### src/rtl/prog_loader_pipeline.sv
// Host-driven program/data loader: parses header/data/checksum frames into
// imem/dmem write strobes and holds the core in reset until a GO command.
module prog_loader_pipeline #(
  parameter int ADDR_WIDTH = 8,
  parameter int DATA_WIDTH = 32
) (
  input  logic                  clock,
  input  logic                  reset,
  input  logic                  in_valid,
  input  logic [DATA_WIDTH-1:0] in_data,
  output logic                  in_ready,
  output logic                  imem_we,
  output logic [ADDR_WIDTH-1:0] imem_addr,
  output logic [DATA_WIDTH-1:0] imem_wdata,
  output logic                  dmem_we,
  output logic [ADDR_WIDTH-1:0] dmem_addr,
  output logic [DATA_WIDTH-1:0] dmem_wdata,
  output logic                  core_hold,
  output logic                  load_done,
  output logic                  load_error,
  output logic [15:0]           word_count
);

  localparam logic [1:0] S_HDR  = 2'd0;
  localparam logic [1:0] S_DATA = 2'd1;
  localparam logic [1:0] S_CSUM = 2'd2;
  localparam logic [1:0] S_RUN  = 2'd3;

  logic [1:0]            state_q, state_d;
  logic                  target_q, target_d;
  logic [ADDR_WIDTH-1:0] base_q, base_d;
  logic [13:0]           n_q, n_d;
  logic [13:0]           idx_q, idx_d;
  logic [DATA_WIDTH-1:0] csum_q, csum_d;
  logic                  imem_we_q, imem_we_d;
  logic [ADDR_WIDTH-1:0] imem_addr_q, imem_addr_d;
  logic [DATA_WIDTH-1:0] imem_wdata_q, imem_wdata_d;
  logic                  dmem_we_q, dmem_we_d;
  logic [ADDR_WIDTH-1:0] dmem_addr_q, dmem_addr_d;
  logic [DATA_WIDTH-1:0] dmem_wdata_q, dmem_wdata_d;
  logic                  core_hold_q, core_hold_d;
  logic                  load_done_q, load_done_d;
  logic                  load_error_q, load_error_d;
  logic [15:0]           word_count_q, word_count_d;

  logic                  xfer;
  logic [ADDR_WIDTH-1:0] wr_addr;

  assign in_ready = (state_q != S_RUN);
  assign xfer     = in_valid & in_ready;
  // Address wraps modulo the memory size by truncation.
  assign wr_addr  = base_q + idx_q[ADDR_WIDTH-1:0];

  always_comb begin
    state_d      = state_q;
    target_d     = target_q;
    base_d       = base_q;
    n_d          = n_q;
    idx_d        = idx_q;
    csum_d       = csum_q;
    imem_we_d    = 1'b0;
    imem_addr_d  = imem_addr_q;
    imem_wdata_d = imem_wdata_q;
    dmem_we_d    = 1'b0;
    dmem_addr_d  = dmem_addr_q;
    dmem_wdata_d = dmem_wdata_q;
    core_hold_d  = core_hold_q;
    load_done_d  = 1'b0;
    load_error_d = load_error_q;
    word_count_d = word_count_q;
    case (state_q)
      S_HDR: begin
        if (xfer) begin
          if (in_data[30]) begin
            // A GO after a checksum failure is swallowed; core stays held.
            if (!load_error_q) begin
              state_d     = S_RUN;
              core_hold_d = 1'b0;
            end
          end else begin
            target_d = in_data[31];
            base_d   = in_data[ADDR_WIDTH-1:0];
            n_d      = in_data[29:16];
            idx_d    = '0;
            csum_d   = '0;
            state_d  = (in_data[29:16] != 14'd0) ? S_DATA : S_CSUM;
          end
        end
      end
      S_DATA: begin
        if (xfer) begin
          if (target_q) begin
            dmem_we_d    = 1'b1;
            dmem_addr_d  = wr_addr;
            dmem_wdata_d = in_data;
          end else begin
            imem_we_d    = 1'b1;
            imem_addr_d  = wr_addr;
            imem_wdata_d = in_data;
          end
          csum_d = csum_q ^ in_data;
          idx_d  = idx_q + 14'd1;
          if (idx_q + 14'd1 == n_q) state_d = S_CSUM;
          if (word_count_q != '1) word_count_d = word_count_q + 16'd1;
        end
      end
      S_CSUM: begin
        if (xfer) begin
          if (in_data == csum_q) load_done_d  = 1'b1;
          else                   load_error_d = 1'b1;
          state_d = S_HDR;
        end
      end
      S_RUN: begin
        core_hold_d = 1'b0;
      end
    endcase
  end

  always_ff @(posedge clock or negedge reset) begin
    if (!reset) begin
      state_q      <= S_HDR;
      target_q     <= 1'b0;
      base_q       <= '0;
      n_q          <= '0;
      idx_q        <= '0;
      csum_q       <= '0;
      imem_we_q    <= 1'b0;
      imem_addr_q  <= '0;
      imem_wdata_q <= '0;
      dmem_we_q    <= 1'b0;
      dmem_addr_q  <= '0;
      dmem_wdata_q <= '0;
      core_hold_q  <= 1'b1;
      load_done_q  <= 1'b0;
      load_error_q <= 1'b0;
      word_count_q <= '0;
    end else begin
      state_q      <= state_d;
      target_q     <= target_d;
      base_q       <= base_d;
      n_q          <= n_d;
      idx_q        <= idx_d;
      csum_q       <= csum_d;
      imem_we_q    <= imem_we_d;
      imem_addr_q  <= imem_addr_d;
      imem_wdata_q <= imem_wdata_d;
      dmem_we_q    <= dmem_we_d;
      dmem_addr_q  <= dmem_addr_d;
      dmem_wdata_q <= dmem_wdata_d;
      core_hold_q  <= core_hold_d;
      load_done_q  <= load_done_d;
      load_error_q <= load_error_d;
      word_count_q <= word_count_d;
    end
  end

  assign imem_we    = imem_we_q;
  assign imem_addr  = imem_addr_q;
  assign imem_wdata = imem_wdata_q;
  assign dmem_we    = dmem_we_q;
  assign dmem_addr  = dmem_addr_q;
  assign dmem_wdata = dmem_wdata_q;
  assign core_hold  = core_hold_q;
  assign load_done  = load_done_q;
  assign load_error = load_error_q;
  assign word_count = word_count_q;

endmodule

### config.mk
export PLATFORM = asap7
export DESIGN_NAME = prog_loader_pipeline
export DESIGN_NICKNAME = d
export VERILOG_FILES = /design/src/rtl/prog_loader_pipeline.sv
export SDC_FILE = /design/constraint.sdc
export NUM_CORES = 1
export LEC_CHECK = 0
export BUFFER_PORTS_ARGS = -buffer_cell BUFx2_ASAP7_75t_R
export CORE_MARGIN = 3
export CORE_UTILIZATION = 47
export CORNER = TC
export DETAILED_ROUTE_END_ITERATION = 16
export GPL_TIMING_DRIVEN = 0
export PLACE_DENSITY = 0.69
export SLEW_MARGIN = 10
export SYNTH_ARGS = -nofsm -noshare
export SYNTH_HDL_FRONTEND = slang
export SYNTH_SLANG_ARGS = --single-unit
### constraint.sdc
# times in ps, capacitances in fF
create_clock -name clock -period 600 [get_ports clock]
set_input_delay 60 -clock clock [delete_from_list [all_inputs] [get_ports clock]]
set_output_delay 60 -clock clock [all_outputs]
set_load 5 [all_outputs]
Yosys cells after proc, flatten, opt, wreduce, memory -nomap -nowiden --
Cells that the tools add are included.
Word-level totals: register bits after elaboration 172, input bits 35, output and inout port bits 102, logic and storage cells 81
Operators by class: add/subtract/negate cells 3, equal/unequal tests 15, mux-type cells 29, bitwise operators 5, reduce and logical (&&, ||, !) cells 13
Operators by type and width (number):
- 2-to-1 mux 32 bit | 3
- one-hot mux 32 bit (2 select lines) | 1
- 2-to-1 mux 14 bit | 3
- equality test 32 bit | 1
- XOR 32 bit | 1
- one-hot mux 14 bit (2 select lines) | 1
- adder 16 x 1 -> 16 bit (second input constant) | 1
- inequality test 16 bit (second input constant) | 1
- inequality test 2 bit (second input constant) | 8
- AND reduction 3 bit | 5
- adder 14 x 1 -> 14 bit (second input constant) | 1
- equality test 14 bit | 1
- 2-to-1 mux 2 bit | 7
- nonzero test 14 bit | 1
- 2-to-1 mux 1 bit | 12
- adder 8 bit | 1
- AND reduction 4 bit | 2
- one-hot mux 2 bit (3 select lines) | 1
- AND reduction 6 bit | 1
- equality test 2 bit (second input constant) | 2
- nonzero test 2 bit | 2
- inequality test 3 bit (second input constant) | 1
- NOT 1 bit | 3
- nonzero test 3 bit | 1
- 4 further kinds | 4

Logic depth before layout (Yosys ltp) --
Gate-level depths: netlist (run 1).
depth in word-level cells 5, depth in mapped cells 14, depth with buffers taken out 13

Least setup slack after synthesis (run 1) --
No wires, ideal clock.
path kind reg-to-reg, start point register idx_q[0], end point register imem_addr_q[6], in the netlist imem_addr[6], setup time 20.0 ps, data arrival time 393.4 ps, required time 580.0 ps, slack 186.7 ps, cell stages (with the launch flop) 15, buffers on the path 1, clock period less this slack 413.3 ps, path through DFFASRHQNx1 > BUFx2 > NOR2x1 > FAx1 > INVx1 > FAx1 > INVx1 > FAx1 > INVx1 > FAx1 > FAx1 > XNOR2x2 > XNOR2x2 > AND3x1 > AO21x1
On the way: longest elaborated chain between the ends 1
RTL lines:
- start, declared | line 33 | logic [13:0] idx_q, idx_d;
- start signal, assigned | line 143 | idx_q <= idx_d;
- adder 8 bit | line 52 | assign wr_addr = base_q + idx_q[ADDR_WIDTH-1:0];
- end signal, assigned | line 146 | imem_addr_q <= imem_addr_d;
- end, declared | line 36 | logic [ADDR_WIDTH-1:0] imem_addr_q, imem_addr_d;
No other way between the ends. A chain may end at the register's enable or synchronous reset.

Worst setup path in the final report (run 1) --
start point register idx_q[1], end point register imem_addr_q[6], in the netlist imem_addr[6]
The elaborated chain is that of the path after synthesis.

==> load_flow_metrics.sql, run 1 <==
INSERT INTO impl_metrics (metric_group, metric, value, unit) VALUES
('timing', 'final_period_minus_worst_setup_slack', '440', 'ps'),
('synthesis', 'syn-cell-area', '129', 'µm²'),
('setup_path', 'worst_ep_required_time', '667', 'ps'),
('place', 'buffer_ports.inserted', '134', ''),
('setup_path', 'worst-path-stages', '13', ''),
('job', 'drv_cap', '0', ''),
('synthesis', 'synthDominantAreaCellType', 'DFFASRHQNx1_ASAP7_75t_R', ''),
('pwr', 'power.density', '12500', 'nW/µm²'),
('place', 'place_congestion', '0.541', ''),
('global_routing', 'maximum_number_of_pins_on_one_net_before_global_route_repair', '69', ''),
('floorplanning', 'die_height', '22.6', 'µm'),
('routing', 'first_pass_iters', '4', ''),
('synthesis', 'fraction_of_synthesis_flops_using_an_asynchronous_set_or_reset_pin', '1.00', ''),
('layout', 'area_growth_syn_to_layout', '22.1', '%'),
('floorplanning', 'die_boundary_width', '22.6', 'µm'),
('clock_network', 'worst_skew_pair.late_latency', '88', 'ps'),
('floorplanning', 'placement_rows', '60', ''),
('place', 'placedInstanceArea', '150', 'µm²'),
('setup_path', 'slowest_stage', 'DFFASRHQNx1_ASAP7_75t_R', ''),
('clock_network', 'path_clk_slew', '19', 'ps'),
('synthesis', 'post_synth_and_or_nand_nor_area_fraction', '0.170', ''),
('timing', 'worst_pin_slew', '187', 'ps'),
('setup_path', 'cp_cell_sequence', 'INVx1, FAx1, INVx1, FAx1, INVx1, FAx1, INVx1, FAx1, FAx1, XNOR2x2, XNOR2x2, AND3x1, AO21x1', ''),
('floorplanning', 'core-area', '268', 'µm²'),
('clock_network', 'postcts_resize_cnt', '0', ''),
('global_routing', 'grt_use_total', '0.0736', ''),
('clock_network', 'h_tree_depth', '4', ''),
('setup_path', 'worstSetupEndpointType', 'register', ''),
('layout', 'drive_gt1_frac', '0.295', ''),
('timing', 'timing.final.hold_violations', '0', ''),
('synthesis', 'yosys_register_bits', '172', ''),
('synthesis', 'yosys-top-cells-area', 'DFFASRHQNx1_ASAP7_75t_R, AO21x1_ASAP7_75t_R, INVx1_ASAP7_75t_R', ''),
('synthesis', 'synth_cells', '893', ''),
('pwr', 'power_leakage', '0.104', 'µW'),
('routing', 'drcViolationCount', '0', ''),
('floorplanning', 'initial_core_util', '0.481', ''),
('synthesis', 'ys_warn_count', '1', ''),
('synthesis', 'compound_cell_area_share_of_the_yosys_netlist', '0.169', ''),
('timing', 'rsz_0062_raised_after_global_routing', 'no', ''),
('setup_path', 'r2r-start', 'idx_q[1]', ''),
('synthesis', 'yosys_most_used_dff', 'DFFASRHQNx1_ASAP7_75t_R', ''),
('synthesis', 'post_synth.cell_area_avg', '0.144', 'µm²'),
('routing', 'routed_wire_length_per_instance', '2.34', 'µm'),
('layout', 'finish.net_count', '1264', ''),
('timing', 'setup-tns-final', '0', 'ps'),
('worst_hold_path', 'worstHoldPathType', 'input pin to register', ''),
('setup_path', 'worstSetupStartpointType', 'register', ''),
('setup_path', 'rr_worst_depth', '13', ''),
('timing', 'final_max_slew_viol_count', '0', ''),
('layout', 'post_layout_nonfiller_instances', '1357', ''),
('timing', 'max_slew_margin', '0.416', ''),
('setup_path', 'critPathArrivalTime', '507', 'ps'),
('setup_path', 'critPathBufInv', '4', ''),
('synthesis', 'synthAdderAreaFrac', '0.00996', ''),
('global_routing', 'vias_in_the_first_global_route', '8382', ''),
('synthesis', 'netlist_top_cells_count', 'DFFASRHQNx1_ASAP7_75t_R, INVx1_ASAP7_75t_R, AO21x1_ASAP7_75t_R', ''),
('setup_path', 'cp_slowest_stage_delay', '82', 'ps'),
('floorplanning', 'pin_count', '137', ''),
('routing', 'drt_iter0_drc', '216', ''),
('global_routing', 'wire_length_of_the_first_global_routing_pass', '4.73', 'mm'),
('synthesis', 'count_leader_synth', 'DFFASRHQNx1_ASAP7_75t_R', ''),
('synthesis', 'yosysSeqAreaShare', '0.506', ''),
('status', 'outcome', 'finished clean', ''),
('clock_network', 'clock_buffers_created_by_tritoncts', '17', ''),
('place', 'numPlacedInstances', '1320', ''),
('clock_network', 'cts_tree', 'built', ''),
('clock_network', 'clock-sinks', '172', ''),
('routing', 'num_vias', '9272', ''),
('setup_path', 'startpoint', 'idx_q[1]', ''),
('place', 'dp_hpwl', '2.40', 'mm'),
('clock_network', 'cts-root-to-sink-buffers', '2', '');
==> per-layer routing <==
metal  wire length (µm)  up-vias  track usage
M3                 1570      591        0.151
M4                  380      102       0.0304
M2                 1100     5185        0.157
M7                    0        -            0
M6                    0        0            0
M5                  124        2       0.0197
M1                    -     3392            -
==> layout make-up <==
type                            count  area [µm²]
Sequential cell                   172        65.2
Tie cell                          172        7.52
Multi-Input combinational cell    518        53.2
Clock buffer                       19        3.75
Tap cell                          120        3.50
Timing Repair Buffer              141        11.1
Clock inverter                     13        2.70
Buffer                             48        3.59
Inverter                          154        6.74
Fill cell                        1501         110
==> sequential cells by signal (all words and copies together), names as in the netlist, 8 cells and up <==
signal	count
imem_addr	8
dmem_addr	8
word_count	16
csum_q	32
base_q	8
idx_q	14
n_q	14
imem_wdata	32
dmem_wdata	32
==> kinds of logic after synthesis <==
family,count (synthesis)
AOI/OAI and AO/OA,220
xor gates and xnor gates,52
adders and majority gates,7
buffers and inverters,202
DFF,172
other,1
and+or+nand+nor,239
==> repair_timing <==
| action | CTS | global route |
|---|---|---|
| endpoints found under the hold margin | 40 | 1 |
| hold buffers | 4 | 1 |
| setup buffers | 0 | 0 |
==> placed cells by master (no fill, tap or decap), drive strengths merged <==
cell type  netlist  layout
XNOR2           21      21
AND2            39      39
OR5              7       7
NOR2            29      29
CKINVDC          0       5
OR4             17      17
FA               5       5
XOR2            31      31
AO21           130     130
OAI22            9       9
AND5            10      10
NAND2           26      26
AND4             6       6
MAJ              2       2
AO32             4       4
NOR3             1       1
AND3            66      66
OR2             19      19
TIEHI            1     172
AOI21            5       5
NAND3            1       1
BUF             48     208
OA21            32      32
DFFASRHQN      172     172
AOI22            1       1
OR3             18      18
INV            154     162
AO221            1       1
OAI21           38      38
==> worst register-to-register path, stage by stage (launching register included) <==
cell and delay [ps]:
DFFASRHQNx1_ASAP7_75t_R 82, INVx1_ASAP7_75t_R 35, FAx1_ASAP7_75t_R 32, INVx1_ASAP7_75t_R 18, FAx1_ASAP7_75t_R 24, INVx1_ASAP7_75t_R 18
FAx1_ASAP7_75t_R 23, INVx1_ASAP7_75t_R 17, FAx1_ASAP7_75t_R 38, FAx1_ASAP7_75t_R 31, XNOR2x2_ASAP7_75t_R 33, XNOR2x2_ASAP7_75t_R 30
AND3x1_ASAP7_75t_R 24, AO21x1_ASAP7_75t_R 16
==> stage by stage <==
stage	setup slack, ps	utilization	hold WS, ps	power, µW
2_1_floorplan	187	-	33.3	1460
3_3_place_gp	104	0.559	58.2	1670
3_5_place_dp	165	0.562	58.9	1690
4_1_cts	159	0.587	1.40	1990
5_1_grt	142	0.588	1.22	2040
6_report	160	0.588	4.53	1970
==> path summary, 6_finish.rpt <==
check	to	slack, ps
max	imem_addr[6]	160
min	csum_q[10]	5
max reg2reg	imem_addr[6]	160
min reg2reg	load_error	59
max in group asynchronous	dmem_wdata[7]	455
min in group asynchronous	core_hold	8
==> report_power, final <==
group / leakage (µW) / internal (µW) / switching (µW) / total (µW)
Combinational: 0.0665 / 447 / 580 / 1030
Sequential: 0.0293 / 541 / 99.0 / 640
Clock: 0.00783 / 147 / 156 / 303
Total: 0.104 / 1130 / 836 / 1970
(Power assumes the default switching activity.)
==> run 2: changes to the inputs <==
--- a/config.mk
+++ b/config.mk
@@ -11,7 +11,7 @@
 export CORNER = TC
 export DETAILED_ROUTE_END_ITERATION = 16
 export GPL_TIMING_DRIVEN = 0
-export PLACE_DENSITY = 0.69
+export PLACE_DENSITY = 0.71
 export SLEW_MARGIN = 10
 export SYNTH_ARGS = -nofsm -noshare
 export SYNTH_HDL_FRONTEND = slang
==> constraint.sdc (replaced) <==
# times in ps, capacitances in fF
create_clock -name clock -period 365 [get_ports clock]
set_input_delay 36.5 -clock clock [delete_from_list [all_inputs] [get_ports clock]]
set_output_delay 36.5 -clock clock [all_outputs]
set_load 5 [all_outputs]
==> load_flow_metrics.sql, run 2 (synthesis results as in run 1) <==
INSERT INTO impl_metrics (metric_group, metric, value, unit) VALUES
('global_routing', 'gr-usage-m3', '0.158', ''),
('global_routing', 'grt_use_m2', '0.156', ''),
('layout', 'layout.cells.most_common_list', 'BUFx2_ASAP7_75t_R, DFFASRHQNx1_ASAP7_75t_R, TIEHIx1_ASAP7_75t_R', ''),
('place', 'place_congestion', '0.546', ''),
('pwr', 'power_leakage', '0.110', 'µW'),
('floorplanning', 'die_height', '22.6', 'µm'),
('pwr', 'combPwrFrac', '0.530', ''),
('clock_network', 'cts_tree', 'built', ''),
('floorplanning', 'die_boundary_width', '22.6', 'µm'),
('routing', 'first_pass_iters', '4', ''),
('place', 'dp_hpwl', '2.38', 'mm'),
('worst_hold_path', 'holdPathEnd', 'base_q[6]', ''),
('timing', 'setup-tns-final', '-188', 'ps'),
('clock_network', 'clock-sinks', '172', ''),
('pwr', 'power.share.switching', '0.422', ''),
('routing', 'detail-route-antenna-nets', '0', ''),
('pwr', 'switchingPower', '1390', 'µW'),
('timing', 'finClkSkew', '8.17', 'ps'),
('job', 'drv_cap', '0', ''),
('pwr', 'clock_power_frac', '0.151', ''),
('worst_hold_path', 'hold_start', 'in_data[6]', ''),
('global_routing', 'wire_length_of_the_first_global_routing_pass', '4.85', 'mm'),
('global_routing', 'grt_use_total', '0.0752', ''),
('layout', 'drive_gt1_frac', '0.330', ''),
('floorplanning', 'initial_core_util', '0.481', ''),
('status', 'failing_checks', 'setup timing', ''),
('pwr', 'seq_power_share', '0.319', ''),
('floorplanning', 'placement_rows', '60', ''),
('layout', 'regArea', '65.2', 'µm²'),
('clock_network', 'path_clk_slew', '19', 'ps'),
('global_routing', 'globalRoute.busiestLayer', 'M3', ''),
('routing', 'routed_wl', '3.24', 'mm'),
('layout', 'n_fill_cell', '1453', ''),
('clock_network', 'cts-root-to-sink-buffers', '2', ''),
('layout', 'layout.cells.most_common', 'BUFx2_ASAP7_75t_R', ''),
('setup_path', 'worstSetupStartpointType', 'register', ''),
('pwr', 'max-vdd-ir-drop', '10500', 'µV'),
('setup_path', 'r2r-start', 'idx_q[0]', ''),
('routing', 'drt_iter0_drc', '264', ''),
('timing', 'fin_ws', '-39.4', 'ps'),
('layout', 'area_growth_syn_to_layout', '25.9', '%'),
('setup_path', 'rr_worst_depth', '14', ''),
('routing', 'num_vias', '9645', ''),
('setup_path', 'critPathArrivalTime', '470', 'ps'),
('routing', 'via_per_inst', '6.82', ''),
('setup_path', 'critical_path.max_fanout', '2', ''),
('floorplanning', 'core-area', '268', 'µm²'),
('timing', 'max_slew_margin', '0.384', ''),
('global_routing', 'grt_util_m4', '0.0294', ''),
('timing', 'timing.final.hold_violations', '0', ''),
('timing', 'fin_crit_sh', '1.11', ''),
('pwr', 'internal_power', '1900', 'µW'),
('timing', 'final_max_slew_viol_count', '0', ''),
('layout', 'post_layout_nonfiller_instances', '1415', ''),
('clock_network', 'cts_root_buf', 'BUFx4_ASAP7_75t_R', ''),
('place', 'numPlacedInstances', '1320', ''),
('worst_hold_path', 'worstHoldPathType', 'input pin to register', ''),
('pwr', 'power.density', '20200', 'nW/µm²'),
('routing', 'routed_wire_length_per_instance', '2.29', 'µm'),
('place', 'buffer_ports.inserted', '134', ''),
('timing', 'setup-violations-final', '8', ''),
('timing', 'final_period_minus_worst_setup_slack', '404', 'ps'),
('routing', 'drcViolationCount', '0', ''),
('layout', 'multi_input_comb_area', '53.4', 'µm²'),
('timing', 'worst_pin_slew', '197', 'ps'),
('global_routing', 'globalRoute.totalOverflow', '0', ''),
('layout', 'finish.net_count', '1322', ''),
('setup_path', 'r2r_end', 'imem_addr[6]', ''),
('setup_path', 'r2r_setup_slack', '-39', 'ps'),
('setup_path', 'worstSetupPathType', 'register to register', ''),
('global_routing', 'maximum_number_of_pins_on_one_net_before_global_route_repair', '68', ''),
('global_routing', 'vias_in_the_first_global_route', '8711', ''),
('clock_network', 'h_tree_depth', '4', ''),
('layout', 'antenna-diode-count', '0', ''),
('clock_network', 'clock_buffers_created_by_tritoncts', '17', ''),
('timing', 'max_freq', '2.47', 'GHz'),
('floorplanning', 'pin_count', '137', ''),
('clock_network', 'worst_skew_pair.late_latency', '88', 'ps'),
('setup_path', 'worstSetupEndpointType', 'register', ''),
('floorplanning', 'fp.dieArea', '509', 'µm²'),
('worst_hold_path', 'worstHoldPathCells', '3', ''),
('setup_path', 'worst_ep_required_time', '431', 'ps'),
('status', 'outcome', 'complete, but fails checks', ''),
('timing', 'rsz_0062_raised_after_global_routing', 'yes', '');
run 2: worst max path at each step:
stage | endpoint | from | slack, ps
after global placement | core_hold | reset | -114
after detailed placement | imem_addr[6] | idx_q[1] | -55
after CTS | imem_addr[6] | idx_q[0] | -40
final | imem_addr[6] | idx_q[0] | -39
after global routing | imem_addr[6] | idx_q[0] | -51
after floorplan | imem_addr[6] | idx_q[1] | -34
run 2: per-stage QoR:
stage                     utilization  hold slack, ps  setup WS [ps]  total power (µW)  area, µm²
after floorplan                     -            9.83          -33.7              2400        136
after global placement          0.559            58.3           -114              2750        150
after detailed placement        0.563            41.8          -55.2              2780        151
after CTS                       0.605           0.292          -40.1              3290        162
after global routing            0.606          0.0823          -51.4              3400        162
final                           0.606            1.61          -39.4              3280        162
run 2: what timing repair did:
item                                    in CTS  in global routing
cloned                                       0                  0
setup buffers                               13                  1
endpoints found under the setup margin      42                 39
pin swaps                                   12                  5
hold endpoints to repair                   141                  2
hold buffers                                48                  2
resized for setup                            5                  2
run 2: critical path, stage by stage (launching register included):
cell and delay [ps]:
DFFASRHQNx1_ASAP7_75t_R 63, BUFx6f_ASAP7_75t_R 22, NOR2x2_ASAP7_75t_R 11, FAx1_ASAP7_75t_R 22
INVx1_ASAP7_75t_R 17, FAx1_ASAP7_75t_R 22, INVx1_ASAP7_75t_R 18, FAx1_ASAP7_75t_R 24
INVx1_ASAP7_75t_R 18, FAx1_ASAP7_75t_R 36, FAx1_ASAP7_75t_R 30, XNOR2x2_ASAP7_75t_R 33
XNOR2x2_ASAP7_75t_R 30, AND3x1_ASAP7_75t_R 24, AO21x1_ASAP7_75t_R 16
run 2: final cells by class:
class / count / area share
repair buffers: 200 / 0.0964
multi-input cells: 518 / 0.329
clock inverters: 13 / 0.0173
flip-flops and latches: 172 / 0.402
well taps: 120 / 0.0216
plain buffers: 47 / 0.0223
inverters: 154 / 0.0419
clock buffers: 19 / 0.0231
tie cells: 172 / 0.0464
run 2: power groups by stage:
stage                     registers, µW  logic, µW  clock network [µW]
after floorplan                    1050       1360                   0
after global placement             1060       1690                   0
after detailed placement           1070       1710                   0
after CTS                          1050       1750                 498
after global routing               1060       1820                 514
final                              1050       1740                 495
run 2: metal layers:
metal	wire length, µm	part of all wire	vias to the layer above
M1	-	-	3508
M2	1100	0.34	5403
M3	1630	0.50	621
M4	373	0.12	113
M5	137	0.042	0
M6	0	0	0
M7	0	0	-
==> run 3: changes to the inputs <==
--- a/config.mk
+++ b/config.mk
@@ -5,14 +5,15 @@
 export SDC_FILE = /design/constraint.sdc
 export NUM_CORES = 1
 export LEC_CHECK = 0
-export BUFFER_PORTS_ARGS = -buffer_cell BUFx2_ASAP7_75t_R
+export BUFFER_PORTS_ARGS = -buffer_cell BUFx3_ASAP7_75t_R
 export CORE_MARGIN = 3
 export CORE_UTILIZATION = 47
 export CORNER = TC
 export DETAILED_ROUTE_END_ITERATION = 16
 export GPL_TIMING_DRIVEN = 0
-export PLACE_DENSITY = 0.71
+export PLACE_DENSITY = 0.68
 export SLEW_MARGIN = 10
 export SYNTH_ARGS = -nofsm -noshare
 export SYNTH_HDL_FRONTEND = slang
 export SYNTH_SLANG_ARGS = --single-unit
+export TNS_END_PERCENT = 1
==> load_flow_metrics.sql, run 3 (synthesis results as in run 1) <==
INSERT INTO impl_metrics (metric_group, metric, value, unit) VALUES
('layout', 'post_layout_nonfiller_instances', '1437', ''),
('floorplanning', 'die_boundary_width', '22.6', 'µm'),
('clock_network', 'clock_buffers_created_by_tritoncts', '17', ''),
('global_routing', 'globalRoute.busiestLayer', 'M2', ''),
('timing', 'fin_ws', '-43.3', 'ps'),
('pwr', 'power.density', '20100', 'nW/µm²'),
('timing', 'whs', '1.53', 'ps'),
('setup_path', 'rr_worst_depth', '15', ''),
('place', 'numPlacedInstances', '1320', ''),
('setup_path', 'critical_path.max_fanout', '2', ''),
('routing', 'routed_wl', '3.27', 'mm'),
('global_routing', 'maximum_number_of_pins_on_one_net_before_global_route_repair', '61', ''),
('timing', 'fin_crit_sh', '1.12', ''),
('global_routing', 'gr-usage-m3', '0.158', ''),
('timing', 'max_slew_margin', '0.233', ''),
('setup_path', 'worstSetupStartpointType', 'register', ''),
('global_routing', 'globalRoute.totalOverflow', '0', ''),
('routing', 'routed_wire_length_per_instance', '2.27', 'µm'),
('global_routing', 'vias_in_the_first_global_route', '8737', ''),
('floorplanning', 'die_height', '22.6', 'µm'),
('floorplanning', 'initial_core_util', '0.481', ''),
('setup_path', 'critPathArrivalTime', '479', 'ps'),
('place', 'dp_hpwl', '2.37', 'mm'),
('timing', 'finClkSkew', '6.50', 'ps'),
('status', 'failing_checks', 'setup timing', ''),
('layout', 'finish.utilization', '0.616', ''),
('floorplanning', 'fp.dieArea', '509', 'µm²'),
('global_routing', 'grt_use_total', '0.0767', ''),
('clock_network', 'cts_root_buf', 'BUFx4_ASAP7_75t_R', ''),
('global_routing', 'wire_length_of_the_first_global_routing_pass', '4.93', 'mm'),
('routing', 'drt_iter0_drc', '202', ''),
('timing', 'rsz_0062_raised_after_global_routing', 'yes', ''),
('routing', 'detail-route-antenna-nets', '0', ''),
('timing', 'worst_pin_slew', '245', 'ps'),
('routing', 'first_pass_iters', '4', ''),
('routing', 'num_vias', '9688', ''),
('clock_network', 'cts_tree', 'built', ''),
('setup_path', 'worst_ep_required_time', '436', 'ps'),
('layout', 'area_growth_syn_to_layout', '28.1', '%'),
('global_routing', 'grt_use_m2', '0.164', ''),
('floorplanning', 'placement_rows', '60', ''),
('job', 'drv_cap', '0', ''),
('clock_network', 'clock-sinks', '172', ''),
('setup_path', 'worstSetupPathType', 'register to register', ''),
('clock_network', 'path_clk_slew', '20', 'ps'),
('layout', 'drive_gt1_frac', '0.339', ''),
('timing', 'setup-violations-final', '41', ''),
('place', 'buffer_ports.inserted', '134', ''),
('routing', 'via_per_inst', '6.74', ''),
('worst_hold_path', 'worstHoldPathType', 'input pin to register', ''),
('layout', 'layout.cells.most_common_list', 'DFFASRHQNx1_ASAP7_75t_R, TIEHIx1_ASAP7_75t_R, INVx1_ASAP7_75t_R', ''),
('timing', 'final_max_slew_viol_count', '0', ''),
('floorplanning', 'core-area', '268', 'µm²'),
('setup_path', 'worstSetupEndpointType', 'register', ''),
('status', 'outcome', 'complete, but fails checks', ''),
('timing', 'max_freq', '2.45', 'GHz'),
('floorplanning', 'pin_count', '137', ''),
('timing', 'final_period_minus_worst_setup_slack', '408', 'ps'),
('layout', 'antenna-diode-count', '0', ''),
('worst_hold_path', 'worstHoldPathCells', '4', ''),
('routing', 'drcViolationCount', '0', ''),
('clock_network', 'h_tree_depth', '4', ''),
('timing', 'timing.final.hold_violations', '0', ''),
('pwr', 'max-vdd-ir-drop', '11000', 'µV'),
('clock_network', 'cts-root-to-sink-buffers', '2', ''),
('pwr', 'power_leakage', '0.114', 'µW'),
('clock_network', 'worst_skew_pair.late_latency', '87', 'ps'),
('place', 'place_congestion', '0.548', ''),
('layout', 'finish.net_count', '1344', ''),
('global_routing', 'grt_util_m4', '0.0291', '');
## run 3: layer usage
layer | wire (µm) | up-vias
M1 | - | 3552
M2 | 1120 | 5406
M3 | 1620 | 625
M4 | 395 | 105
M5 | 129 | 0
M6 | 0 | 0
M7 | 0 | -
## run 3: path summary, 6_finish.rpt
| kind | end | startpoint | slack (ps) |
|---|---|---|---|
| worst max-delay path | dmem_addr[7] | idx_q[0] | -43 |
| worst min-delay path | imem_wdata[9] | in_data[9] | 2 |
| worst max register to register | dmem_addr[7] | idx_q[0] | -43 |
| worst min register to register | load_error | load_error | 58 |
| max in group asynchronous | core_hold | reset | 192 |
| min in group asynchronous | idx_q[8] | reset | 16 |
## run 3: critical path, stage by stage (launching register included)
cell                     delay [ps]
DFFASRHQNx1_ASAP7_75t_R          65
BUFx6f_ASAP7_75t_R               24
NOR2x2_ASAP7_75t_R               11
FAx1_ASAP7_75t_R                 19
INVx1_ASAP7_75t_R                17
FAx1_ASAP7_75t_R                 19
INVx1_ASAP7_75t_R                18
FAx1_ASAP7_75t_R                 19
INVx1_ASAP7_75t_R                18
FAx1_ASAP7_75t_R                 29
BUFx3_ASAP7_75t_R                29
MAJx2_ASAP7_75t_R                28
MAJx2_ASAP7_75t_R                28
XNOR2x2_ASAP7_75t_R              30
OR2x2_ASAP7_75t_R                19
OA21x2_ASAP7_75t_R               21
## run 3: repair_timing
action                                  CTS  global route
hold endpoints to repair                176             9
endpoints found under the setup margin   42            47
cloned                                    0             0
hold buffers                             71             8
setup buffers                             4             2
pin swaps                                11             1
resized for setup                         1             0
## run 3: power breakdown
group	internal (µW)	leakage, µW	switching (µW)	total, µW
clock network	235	0.00745	247	482
logic	817	0.0776	973	1790
registers	889	0.0293	160	1050
total	1940	0.114	1380	3320
## run 3: per-stage QoR
step           total power [µW]  TNS, ps  instance area [µm²]  setup WS [ps]
2_1_floorplan              2400     -181                  136          -38.5
3_3_place_gp               2820    -1138                  152          -57.8
3_5_place_dp               2830    -1166                  153          -61.2
4_1_cts                    3340    -1221                  164          -43.2
5_1_grt                    3440    -1888                  165          -58.8
6_report                   3320    -1337                  165          -43.3
## run 3: final cells by class
class,instances,area (µm²)
clock inverter,13,2.35
multi-input combinational,518,53.3
buffer,48,3.66
fill,1467,103
inverter,154,6.75
sequential,172,65.2
clock buffer,19,3.72
tap,120,3.50
tie,172,7.52
timing repair buffer,221,18.9
